$ cat config.mk
export PLATFORM = ihp-sg13g2
export DESIGN_NAME = adc_uart_tx
export DESIGN_NICKNAME = d
export VERILOG_FILES = /design/src/rtl/adc_uart_tx.sv
export SDC_FILE = /design/constraint.sdc
export NUM_CORES = 1
export LEC_CHECK = 0
export ABC_AREA = 0
export BUFFER_PORTS_ARGS = -buffer_cell sg13g2_buf_2
export CAP_MARGIN = 20
export CELL_PAD_IN_SITES_DETAIL_PLACEMENT = 0
export CELL_PAD_IN_SITES_GLOBAL_PLACEMENT = 2
export CORE_UTILIZATION = 30
export CTS_BUF_LIST = sg13g2_buf_4
export DETAILED_ROUTE_END_ITERATION = 16
export PLACE_DENSITY = 0.55
export SLEW_MARGIN = 10
export SYNTH_ARGS = -nofsm -noshare
export SYNTH_HDL_FRONTEND = slang
export SYNTH_SLANG_ARGS = --single-unit
$ cat constraint.sdc
create_clock -name clk -period 2.1 [get_ports clk]
set_input_delay 0.42 -clock clk [delete_from_list [all_inputs] [get_ports clk]]
set_output_delay 0.42 -clock clk [all_outputs]
set_load 0.01 [all_outputs]
$ cat src/rtl/adc_uart_tx.sv
// adc_uart_tx: buffers 12-bit ADC samples in a FIFO and sends each one as
// two back-to-back 8N1 UART bytes, {4'hA, sample[11:8]} then sample[7:0].
module adc_uart_tx #(
  parameter int CLKS_PER_BIT = 434,
  parameter int FIFO_DEPTH = 4
) (
  input  logic        clk,
  input  logic        reset,
  input  logic [11:0] sample,
  input  logic        sample_valid,
  output logic        sample_ready,
  output logic        UART_TX,
  output logic        busy,
  output logic        overflow
);
  localparam int PW = $clog2(FIFO_DEPTH);
  localparam int CW = $clog2(CLKS_PER_BIT);
  typedef enum logic [1:0] {IDLE, START, DATA, STOP} state_t;
  state_t state_q, state_d;
  logic [11:0] mem_q [FIFO_DEPTH];
  logic [PW-1:0] wr_ptr_q, wr_ptr_d, rd_ptr_q, rd_ptr_d;
  logic [PW:0] count_q, count_d;
  logic [CW-1:0] baud_q, baud_d;
  logic [2:0] bit_q, bit_d, bit_nx;
  logic [11:0] shift_q, shift_d;
  logic byte_b_q, byte_b_d, tx_q, tx_d, ovf_q, ovf_d;
  logic full, nonempty, push, pop, baud_end;
  logic [7:0] cur_byte;
  assign full = count_q == (PW+1)'(FIFO_DEPTH);
  assign nonempty = count_q != '0;
  assign push = sample_valid && !full;
  assign baud_end = baud_q == CW'(CLKS_PER_BIT - 1);
  assign cur_byte = byte_b_q ? shift_q[7:0] : {4'hA, shift_q[11:8]};
  assign bit_nx = bit_q + 3'd1;
  // a pop only happens between samples: from IDLE, or at the end of byte B
  assign pop = nonempty && (state_q == IDLE || (state_q == STOP && baud_end && byte_b_q));
  assign sample_ready = reset || !full;
  assign busy = !reset && (state_q != IDLE || nonempty);
  assign overflow = !reset && ovf_q;
  assign UART_TX = tx_q;
  always_comb begin
    wr_ptr_d = wr_ptr_q + PW'(push);
    rd_ptr_d = rd_ptr_q + PW'(pop);
    count_d = count_q + (PW+1)'(push) - (PW+1)'(pop);
    ovf_d = ovf_q || (sample_valid && full);
  end
  always_comb begin
    state_d = state_q;
    baud_d = baud_end ? '0 : baud_q + CW'(1);
    bit_d = bit_q;
    byte_b_d = byte_b_q;
    shift_d = pop ? mem_q[rd_ptr_q] : shift_q;
    tx_d = tx_q;
    case (state_q)
      IDLE: begin
        baud_d = '0;
        state_d = nonempty ? START : IDLE;
        byte_b_d = nonempty ? 1'b0 : byte_b_q;
        tx_d = !nonempty;
      end
      START: if (baud_end) begin
        state_d = DATA;
        bit_d = 3'd0;
        tx_d = cur_byte[0];
      end
      DATA: if (baud_end) begin
        state_d = bit_q == 3'd7 ? STOP : DATA;
        bit_d = bit_q == 3'd7 ? bit_q : bit_nx;
        tx_d = bit_q == 3'd7 ? 1'b1 : cur_byte[bit_nx];
      end
      default: if (baud_end) begin
        state_d = (!byte_b_q || nonempty) ? START : IDLE;
        byte_b_d = !byte_b_q;
        tx_d = byte_b_q && !nonempty;
      end
    endcase
  end
  always_ff @(posedge clk) begin
    if (reset) begin
      state_q <= IDLE;
      wr_ptr_q <= '0;
      rd_ptr_q <= '0;
      count_q <= '0;
      baud_q <= '0;
      bit_q <= '0;
      byte_b_q <= 1'b0;
      shift_q <= '0;
      tx_q <= 1'b1;
      ovf_q <= 1'b0;
    end else begin
      state_q <= state_d;
      wr_ptr_q <= wr_ptr_d;
      rd_ptr_q <= rd_ptr_d;
      count_q <= count_d;
      baud_q <= baud_d;
      bit_q <= bit_d;
      byte_b_q <= byte_b_d;
      shift_q <= shift_d;
      tx_q <= tx_d;
      ovf_q <= ovf_d;
    end
  end
  always_ff @(posedge clk) begin
    if (push) mem_q[wr_ptr_q] <= sample;
  end
endmodule

-- After elaboration in Yosys (flattened, before gate mapping)
Memory sizes are Yosys's and may differ from the RTL's. A register that Yosys moved wholly into a read port is not among the register bits.
Index checks and enable logic that the tools add are counted.
- flip-flop bits (word level): 24
- bits in latches: 0
- bits in writable memories: 48
- memory bits (read-only): 0
- input bits: 15
- output and inout bits: 4
- logic and storage cells: 79
- memories kept: 1
- memories (name ; depth ; width ; read ports ; clocked after Yosys merged registers in ; wr ports ; line ; source):
    mem_q ; 4 ; 12 ; 1 ; 1 ; 1 ; 20 ; logic [11:0] mem_q [FIFO_DEPTH];
- $add $sub $neg: 6
- multipliers: 0
- divide/modulo/power cells: 0
- magnitude comparators: 1
- equal/unequal tests: 10
- shifts and indexed selects: 0
- muxes and demuxes: 24
- bitwise gates (word level): 1
- reductions and logical operators: 27
- operators with widths (kind ; number):
    1-bit two-way mux ; 12
    9-bit by 1-bit adder with 9-bit output, second input constant ; 1
    9-bit equality test, second input constant ; 1
    3-bit two-way mux ; 3
    1-bit logical AND ; 8
    8-bit two-way mux ; 1
    2-bit != test, second input constant ; 4
    3-bit equality test, second input constant ; 2
    2-bit two-way mux ; 3
    2-bit case mux with 3 select lines ; 1
    3-bit case mux with 2 select lines ; 1
    3-bit AND reduction ; 2
    2-bit nonzero test ; 3
    1-bit logical OR ; 5
    2-bit by 1-bit adder with 2-bit output ; 2
    2-bit equality test, second input constant ; 2
    1-bit zero test ; 4
    3-bit by 4-bit < comparator with 1-bit output, second input constant ; 1
    4-bit AND reduction ; 1
    3-bit by 1-bit adder with 3-bit output ; 1
    3-bit by 1-bit adder with 3-bit output, second input constant ; 1
    1-bit binary-select mux with 3-bit select ; 1
    1-bit case mux with 3 select lines ; 1
    3-bit nonzero test ; 1
    other kinds (7) ; 7

-- Depth between registers and ports, before layout
Gate-level depths: netlist (run 1).
- depth in word-level cells: 6
- mapped depth: 8
- mapped depth without buffers: 5

-- Worst setup path before layout (run 1)
No wires, ideal clock.
- kind: input to output
- start point: input reset
- end point: output busy
- arrival time: 806 ps
- slack: 874 ps
- cell stages on the path: 3
- cell sequence: buf_1 -> buf_1 -> a21oi_1
- cells in the longest elaborated chain, start to end: 2
- ends and longest elaborated chain (element ; line ; source):
    start, declared ; 8 ; input logic reset,
    1-bit zero test ; 38 ; assign busy = !reset && (state_q != IDLE || nonempty);
    1-bit logical AND ; 38 ;
    end, declared ; 13 ; output logic busy,
Every way passes these cells.

-- Worst setup path after layout (run 1)
- start point: register state_q[1]
- end point: output busy
- cells in the longest elaborated chain, start to end: 3
- ends and longest elaborated chain (element ; line ; source):
    start, declared ; 19 ; state_t state_q, state_d;
    start signal, assigned ; 91 ; state_q <= state_d;
    2-bit nonzero test ; 38 ;
    1-bit logical OR ; 38 ;
    1-bit logical AND ; 38 ;
Every way passes these cells.

==> results of run 1 <==
-- cells in the final DEF, fill, tap and decap left out, types with 2 or more instances in the layout --
cell type | netlist | routed
a21o_1 | 4 | 4
a21oi_1 | 22 | 22
a21oi_2 | 2 | 2
a221oi_1 | 4 | 4
a22oi_1 | 2 | 2
and2_1 | 5 | 5
and3_1 | 3 | 3
and4_1 | 2 | 2
buf_1 | 12 | 22
buf_2 | 4 | 21
buf_4 | 2 | 17
dfrbpq_1 | 84 | 84
inv_1 | 8 | 20
mux2_1 | 53 | 53
mux4_1 | 13 | 13
nand2_1 | 9 | 9
nand2b_1 | 4 | 4
nand3_1 | 20 | 20
nand3b_1 | 3 | 3
nor2_1 | 23 | 23
nor2b_1 | 6 | 6
nor3_1 | 5 | 5
nor3_2 | 2 | 2
o21ai_1 | 21 | 21
or2_1 | 2 | 2
or3_1 | 2 | 2
tiehi | 1 | 84
xnor2_1 | 6 | 6
xor2_1 | 5 | 5
-- state kept, by name (all words and copies together), names as in the netlist, 2 cells and up --
name      flops
rd_ptr_q      2
mem_q        48
state_q       2
bit_q         3
wr_ptr_q      2
shift_q      12
count_q       3
baud_q        9
-- logic make-up (layout without fill, tap and decap cells) --
group | Yosys count | after routing
buffers and inverters | 30 | 80
XOR/XNOR | 11 | 11
other | 1 | 84
multiplexers | 66 | 66
AND/OR/NAND/NOR | 90 | 90
flip-flops | 84 | 84
AO/OA/AOI/OAI | 56 | 56
-- layout make-up --
cell class                      count  share of cell area
Multi-Input combinational cell    223               0.356
Inverter                            8             0.00516
Sequential cell                    84               0.488
Timing Repair Buffer               43              0.0415
Clock inverter                     12             0.00775
Tie cell                           84              0.0723
Clock buffer                       17              0.0293
-- Yosys cell counts, drive strengths merged --
| library cell | count | share of area |
|---|---|---|
| nand2 | 10 | 0.010 |
| nand3b | 3 | 0.0051 |
| dfrbpq | 84 | 0.56 |
| inv | 8 | 0.0059 |
| nand2b | 4 | 0.0049 |
| nor2 | 24 | 0.024 |
| and4 | 2 | 0.0039 |
| a21oi | 24 | 0.031 |
| tiehi | 1 | 0.00098 |
| nand3 | 20 | 0.024 |
| or3 | 2 | 0.0034 |
| a21o | 5 | 0.0088 |
| nor2b | 6 | 0.0073 |
| or2 | 2 | 0.0024 |
| mux4 | 13 | 0.067 |
| a22oi | 2 | 0.0029 |
| o21ai | 21 | 0.026 |
| a221oi | 4 | 0.0078 |
| xnor2 | 6 | 0.012 |
| and3 | 3 | 0.0051 |
| xor2 | 5 | 0.0098 |
| and2 | 5 | 0.0061 |
| mux2 | 53 | 0.13 |
| nand4 | 1 | 0.0015 |
| nor4 | 1 | 0.0015 |
| buf | 22 | 0.033 |
| nor3 | 7 | 0.011 |
-- routing by layer --
metal / global-route usage / share of wire
Metal4: 0 / 0.0032
Metal5: 0 / 0
Metal3: 0.0814 / 0.47
Metal2: 0.116 / 0.53
-- power by group --
group	total [mW]	internal [mW]	switching, mW
combinational	0.674	0.388	0.286
sequential	2.80	2.64	0.155
clock	0.707	0.313	0.394
total	4.18	3.34	0.835
-- final timing paths --
kind	slack, ns	end	startpoint	depth (start not counted)
worst min-delay path	0.28	state_q[0]	reset	2
worst max register to register	0.69	count_q[1]	baud_q[0]	6
worst max-delay path	0.59	busy	state_q[1]	4
worst min register to register	0.30	ovf_q	ovf_q	2
-- through the flow --
stage	total power, mW	std cells	utilization	setup WS [ns]
2_1_floorplan	3.35	421	-	0.874
3_3_place_gp	3.52	442	0.335	0.521
3_5_place_dp	3.52	442	0.335	0.505
4_1_cts	4.23	471	0.348	0.556
5_1_grt	4.40	471	0.348	0.452
6_report	4.18	471	0.348	0.592
==> flow_metrics.py, run 1 <==
metrics = {
    "outcome": {
        "status": "finished, violations left",
        "violations": "max-fanout violations",
    },
    "sta": {
        "drv_fanout": 1,
        "max_slew_margin": 0.845,
        "finalHoldViolCount": 0,
        "tightestPinTransition_ns": 0.387,
        "fin_crit_ns": 1.51,
        "fin_skew_ns": 0.0103,
        "setup_violations": 0,
        "fin_tns_setup_ns": 0,
        "final_max_slew_viol_count": 0,
        "fmax_ghz": 0.663,
        "rsz0062_at_grt": "false",
        "min_period_over_period": 0.718,
        "whs_ns": 0.275,
    },
    "cts": {
        "cts_buffers": 17,
        "numClockSinks": 84,
        "root_buffer": "buf_4",
        "holdBufCountCts": 0,
        "cts_max_path_buffers": 2,
        "clk_latency_ns": 0.31,
        "cts.clk_slew.worst_paths_ns": 0.05,
        "cts_setup_buffers": 0,
        "tritoncts": "built",
        "htree_num_levels": 4,
        "cts_resized": 0,
    },
    "setup_path": {
        "cp.required_ns": 1.68,
        "critical_path.cell_chain": "buf_1 > nor2_1 > a21oi_1 > buf_2",
        "start_kind": "flip-flop",
        "cp.arrival_ns": 1.09,
        "path_class": "flip-flop to output port",
        "cp_slowest_cell": "nor2_1",
        "path_max_fanout": 6,
        "crit_family": "buffers and inverters",
        "critPathMaxStageDelay_ns": 0.23,
        "endpoint_kind": "output port",
        "path_buf_inv": 2,
    },
    "power": {
        "leakagePower_nw": 1010,
        "peakVddDrop_mv": 3.70,
        "power.density_nw_per_um2": 496,
    },
    "synthesis": {
        "syn_inst": 338,
        "synth_comb_area_leader": "multiplexers",
        "avgSynthCellArea_um2": 21.9,
        "yosys_register_bits": 84,
        "syn_area_um2": 7410,
        "yosys.area_share.simple": 0.111,
        "ys_types": 35,
        "synthMuxAreaShare": 0.197,
        "synth_xor_area_frac": 0.0215,
        "ys_seq_area_frac": 0.555,
        "yosysWarnings": 1,
        "synth_compound_area_frac": 0.0761,
    },
    "die": {
        "num_rows": 41,
        "pin_count": 19,
        "die-area_um2": 36900,
        "start_util": 0.306,
        "core_area_um2": 24300,
        "die_h_um": 192,
        "tap-cell-count": 0,
        "dieWidth_um": 192,
    },
    "layout": {
        "layout.nets": 476,
        "fill_cells": 1581,
        "syn2layout_area_growth_pct": 13.7,
        "area.sequential_um2": 4120,
        "drive_gt1_frac": 0.0955,
        "num_antenna_cells": 0,
        "multi_input_area_um2": 3000,
        "design_area_um2": 8430,
    },
    "global_route": {
        "grt_pass1_vias": 2975,
        "grt-ovfl-total": 0,
        "grt_use_total": 0.0486,
        "grt_max_degree": 17,
        "grt_first_pass_wirelength_mm": 19.7,
        "antenna_found_initial": 0,
    },
    "placed_design": {
        "placed_area_um2": 8120,
        "portBuffers": 18,
        "gp_congestion": 0.460,
        "dpl.hpwl_mm": 8.96,
    },
    "detailed_routing": {
        "final_antenna_net_count": 0,
        "wl_per_cell_um": 26.0,
        "firstDrtPassIters": 4,
        "wl_metal4_um": 39,
        "first_iter_violations": 99,
        "post_drt_via_cell_ratio": 5.68,
        "totalWireLength_mm": 12.2,
        "metal2Wirelength_mm": 6.47,
        "drc_errors": 0,
        "num_vias": 2677,
        "wl_metal3_mm": 5.73,
    },
    "flow_run": {
        "maxCapViolations": 0,
    },
    "min_path": {
        "min-delay-path-class": "input pin to flip-flop",
    },
}
Power figures use the tool's default switching activity.
==> run 2, diff against run 1 <==
- clock period: 2.1 -> 1.5 ns (I/O delays scaled with it)
==> flow_metrics.py, run 2 (same netlist as run 1, synthesis figures left out) <==
metrics = {
    "power": {
        "power.density_nw_per_um2": 686,
        "leakagePower_nw": 1010,
        "peakVddDrop_mv": 7.26,
    },
    "sta": {
        "fmax_ghz": 0.752,
        "fin_tns_setup_ns": 0,
        "rsz0062_at_grt": "false",
        "max_slew_margin": 0.858,
        "drv_fanout": 1,
        "final_max_slew_viol_count": 0,
        "setup_violations": 0,
        "min_period_over_period": 0.887,
        "tightestPinTransition_ns": 0.357,
        "fin_crit_ns": 1.33,
        "finalHoldViolCount": 0,
        "fin_skew_ns": 0.00502,
    },
    "die": {
        "num_rows": 41,
        "die-area_um2": 36900,
        "pin_count": 19,
        "tap-cell-count": 0,
        "dieWidth_um": 192,
        "start_util": 0.306,
        "core_area_um2": 24300,
        "die_h_um": 192,
    },
    "global_route": {
        "grt_pass1_vias": 2975,
        "grt-ovfl-total": 0,
        "grt_max_degree": 17,
        "grt_use_total": 0.0484,
        "grt_first_pass_wirelength_mm": 19.6,
        "antenna_found_initial": 0,
    },
    "detailed_routing": {
        "final_antenna_net_count": 0,
        "post_drt_via_cell_ratio": 5.56,
        "wl_per_cell_um": 25.4,
        "first_iter_violations": 117,
        "firstDrtPassIters": 4,
        "num_vias": 2658,
        "totalWireLength_mm": 12.1,
        "drc_errors": 0,
    },
    "layout": {
        "syn2layout_area_growth_pct": 15.2,
        "max_flop_register": "mem_q",
        "drive_gt1_frac": 0.107,
        "largest_register_ffs": 48,
        "num_antenna_cells": 0,
        "layout.cells.non_filler": 478,
        "fill_cells": 1571,
        "final_cell_mix": "84 x dfrbpq_1, 84 x tiehi, 53 x mux2_1",
        "reg_top3": "mem_q (48), shift_q (12), baud_q (9)",
        "layout.nets": 483,
        "fin_util": 0.352,
    },
    "setup_path": {
        "path_max_fanout": 8,
        "r2r-start": "baud_q[0]",
        "endpoint_kind": "flip-flop",
        "crit_path_start": "baud_q[0]",
        "timing.rr.end": "rd_ptr_q[0]",
        "rrSetupSlack_ns": 0.17,
        "path_class": "flip-flop to flip-flop",
        "reg2reg_depth": 6,
        "cp.arrival_ns": 1.50,
        "start_kind": "flip-flop",
        "cp.required_ns": 1.67,
    },
    "min_path": {
        "holdPathEnd": "state_q[1]",
        "min-delay-path-class": "input pin to flip-flop",
        "worst_hold_path.num_cells": 2,
        "min_from": "reset",
    },
    "cts": {
        "tritoncts": "built",
        "cts_resized": 0,
        "numClockSinks": 84,
        "cts_setup_buffers": 0,
        "clk_latency_ns": 0.30,
        "cts_max_path_buffers": 2,
        "cts_buffers": 17,
        "holdBufCountCts": 0,
        "htree_num_levels": 4,
        "root_buffer": "buf_4",
        "cts.clk_slew.worst_paths_ns": 0.05,
    },
    "placed_design": {
        "dp_cells": 449,
        "dpl.hpwl_mm": 9.10,
        "gp_congestion": 0.461,
        "portBuffers": 18,
    },
    "outcome": {
        "violations": "max-fanout violations",
        "status": "finished, violations left",
    },
    "flow_run": {
        "maxCapViolations": 0,
    },
}
==> run 2: through the flow <==
stage	setup WS [ns]	total power [mW]	hold WS, ns	area, um^2
6_report	0.170	5.85	0.189	8540
5_1_grt	0.0621	6.16	0.157	8540
4_1_cts	0.138	5.94	0.171	8540
3_5_place_dp	0.117	4.95	0.287	8230
3_3_place_gp	0.151	4.95	0.288	8230
2_1_floorplan	0.397	4.68	0.267	8020
==> run 2: how the worst max path moves through the flow <==
stage	cells past startpoint	end	slack (ns)
after floorplan	7	rd_ptr_q[1]	0.40
after global placement	7	mem_q[0][9]	0.15
after detailed placement	7	mem_q[0][7]	0.12
after CTS	6	rd_ptr_q[0]	0.14
after global routing	6	rd_ptr_q[0]	0.06
final	6	rd_ptr_q[0]	0.17
==> run 2: critical path, stage by stage (launching register included) <==
cell      delay, ns
dfrbpq_1       0.22
and3_1         0.14
and4_1         0.27
a21o_2         0.22
buf_2          0.15
nand3b_1       0.10
a21oi_1        0.10
==> run 2: layout make-up <==
| cell class | instances | area, um^2 | area share |
|---|---|---|---|
| Timing Repair Buffer | 50 | 457 | 0.0535 |
| Inverter | 8 | 43.5 | 0.00510 |
| Sequential cell | 84 | 4120 | 0.482 |
| Clock buffer | 17 | 247 | 0.0289 |
| Clock inverter | 12 | 65.3 | 0.00765 |
| Tie cell | 84 | 610 | 0.0714 |
| Multi-Input combinational cell | 223 | 3000 | 0.351 |
==> run 2: routing by layer <==
| layer | global-route usage | share of wire | vias up | wire [um] |
|---|---|---|---|---|
| Metal5 | 0 | 0 | - | 0 |
| Metal4 | 0 | 0.0087 | 0 | 105 |
| Metal3 | 0.0835 | 0.47 | 19 | 5750 |
| Metal2 | 0.113 | 0.52 | 1163 | 6270 |
| Metal1 | - | - | 1476 | - |
==> run 2: report_power, final <==
part | internal [mW] | switching [mW]
logic | 0.560 | 0.435
registers | 3.70 | 0.187
clock network | 0.437 | 0.532
==> run 3, diff against run 2 <==
- CELL_PAD_IN_SITES_DETAIL_PLACEMENT: 0 -> unset
- CELL_PAD_IN_SITES_GLOBAL_PLACEMENT: 2 -> unset
- CORE_MARGIN: unset -> 20
- PLACE_DENSITY: 0.55 -> 0.43
==> flow_metrics.py, run 3 (same netlist as run 1, synthesis figures left out) <==
metrics = {
    "layout": {
        "fill_cells": 1531,
        "area.sequential_um2": 4120,
        "multi_input_area_um2": 3000,
        "drive_gt1_frac": 0.103,
        "fin_util": 0.357,
        "reg_top3": "mem_q (48), shift_q (12), baud_q (9)",
        "largest_register_ffs": 48,
        "num_antenna_cells": 0,
        "layout.nets": 480,
        "max_flop_register": "mem_q",
        "syn2layout_area_growth_pct": 14.4,
        "final_cell_mix": "84 x dfrbpq_1, 84 x tiehi, 53 x mux2_1",
        "design_area_um2": 8480,
    },
    "setup_path": {
        "cp.arrival_ns": 1.46,
        "cp.required_ns": 1.67,
        "rrSetupSlack_ns": 0.21,
        "path_class": "flip-flop to flip-flop",
        "endpoint_kind": "flip-flop",
        "start_kind": "flip-flop",
        "crit_path_start": "baud_q[0]",
        "r2r-start": "baud_q[0]",
        "path_max_fanout": 7,
    },
    "placed_design": {
        "dpl.hpwl_mm": 8.78,
        "gp_congestion": 0.475,
        "portBuffers": 18,
        "placed_area_um2": 8170,
    },
    "cts": {
        "numClockSinks": 84,
        "cts.clk_slew.worst_paths_ns": 0.05,
        "cts_setup_buffers": 0,
        "cts_max_path_buffers": 2,
        "cts_resized": 0,
        "root_buffer": "buf_4",
        "tritoncts": "built",
        "clk_latency_ns": 0.31,
        "htree_num_levels": 4,
        "cts_buffers": 17,
        "holdBufCountCts": 0,
    },
    "sta": {
        "min_period_over_period": 0.862,
        "fin_skew_ns": 0.00843,
        "rsz0062_at_grt": "false",
        "fmax_ghz": 0.774,
        "max_slew_margin": 0.901,
        "finalHoldViolCount": 0,
        "final_max_slew_viol_count": 0,
        "fin_tns_setup_ns": 0,
        "fin_crit_ns": 1.29,
        "setup_violations": 0,
        "tightestPinTransition_ns": 0.248,
        "drv_fanout": 1,
    },
    "power": {
        "leakagePower_nw": 980,
        "p_sw_mw": 1.15,
        "swShare": 0.197,
        "peakVddDrop_mv": 11.3,
        "clockPowerShare": 0.166,
        "power.internal_mw": 4.69,
        "power_frac_comb": 0.167,
        "power.density_nw_per_um2": 689,
        "seq_power_share": 0.666,
    },
    "detailed_routing": {
        "drc_errors": 0,
        "wl_metal3_mm": 5.54,
        "wl_per_cell_um": 25.2,
        "first_iter_violations": 93,
        "final_antenna_net_count": 0,
        "metal2Wirelength_mm": 6.34,
        "post_drt_via_cell_ratio": 5.62,
        "firstDrtPassIters": 4,
        "num_vias": 2669,
        "totalWireLength_mm": 11.9,
        "wl_metal4_um": 72,
    },
    "global_route": {
        "antenna_found_initial": 0,
        "grt_first_pass_wirelength_mm": 18.8,
        "grt_pass1_vias": 2898,
        "grt_use_total": 0.0439,
        "grt-ovfl-total": 0,
        "grt_max_degree": 17,
    },
    "die": {
        "core_area_um2": 23700,
        "die-area_um2": 38900,
        "tap-cell-count": 0,
        "pin_count": 19,
        "dieWidth_um": 197,
        "die_h_um": 197,
        "num_rows": 40,
        "start_util": 0.312,
    },
    "min_path": {
        "min-delay-path-class": "input pin to flip-flop",
        "min_from": "sample_valid",
    },
    "outcome": {
        "status": "finished, violations left",
        "violations": "max-fanout violations",
    },
    "flow_run": {
        "maxCapViolations": 0,
    },
}
run 3: per-stage QoR:
stage          cells  worst slack (ns)  hold WS, ns  power, mW
6_report         475             0.207        0.207       5.84
3_3_place_gp     446             0.184        0.285       4.93
5_1_grt          475            0.0974        0.164       6.13
3_5_place_dp     446             0.175        0.288       4.93
2_1_floorplan    421             0.397        0.267       4.68
4_1_cts          475             0.185        0.192       5.92
run 3: area by class of cell:
class                           instances  area share
Multi-Input combinational cell        223       0.354
Inverter                                8     0.00513
Sequential cell                        84       0.485
Tie cell                               84      0.0719
Timing Repair Buffer                   47      0.0473
Clock buffer                           17      0.0291
Clock inverter                         12     0.00770
run 3: path summary, 6_finish.rpt:
| check | to | depth (start not counted) |
|---|---|---|
| worst max-delay path | byte_b_q | 6 |
| worst min-delay path | count_q[2] | 3 |
| worst max register to register | byte_b_q | 6 |
| worst min register to register | baud_q[0] | 1 |
run 3: power groups by stage:
stage	Combinational [mW]	Sequential, mW	Clock, mW
2_1_floorplan	0.824	3.86	0
3_3_place_gp	0.985	3.94	0
3_5_place_dp	0.987	3.94	0
4_1_cts	0.998	3.90	1.02
5_1_grt	1.08	3.93	1.11
6_report	0.978	3.89	0.972
run 3: critical path, cell delays in order (launching register included):
cell and delay [ns]:
dfrbpq_1 0.21, and3_1 0.14, and4_1 0.23, buf_1 0.16, nand2_1 0.15, a21o_1 0.14, a221oi_1 0.12
run 3: metal layers:
metal   global-route usage  part of all wire
Metal4                   0            0.0060
Metal2               0.104              0.53
Metal3              0.0744              0.46
Metal5                   0                 0
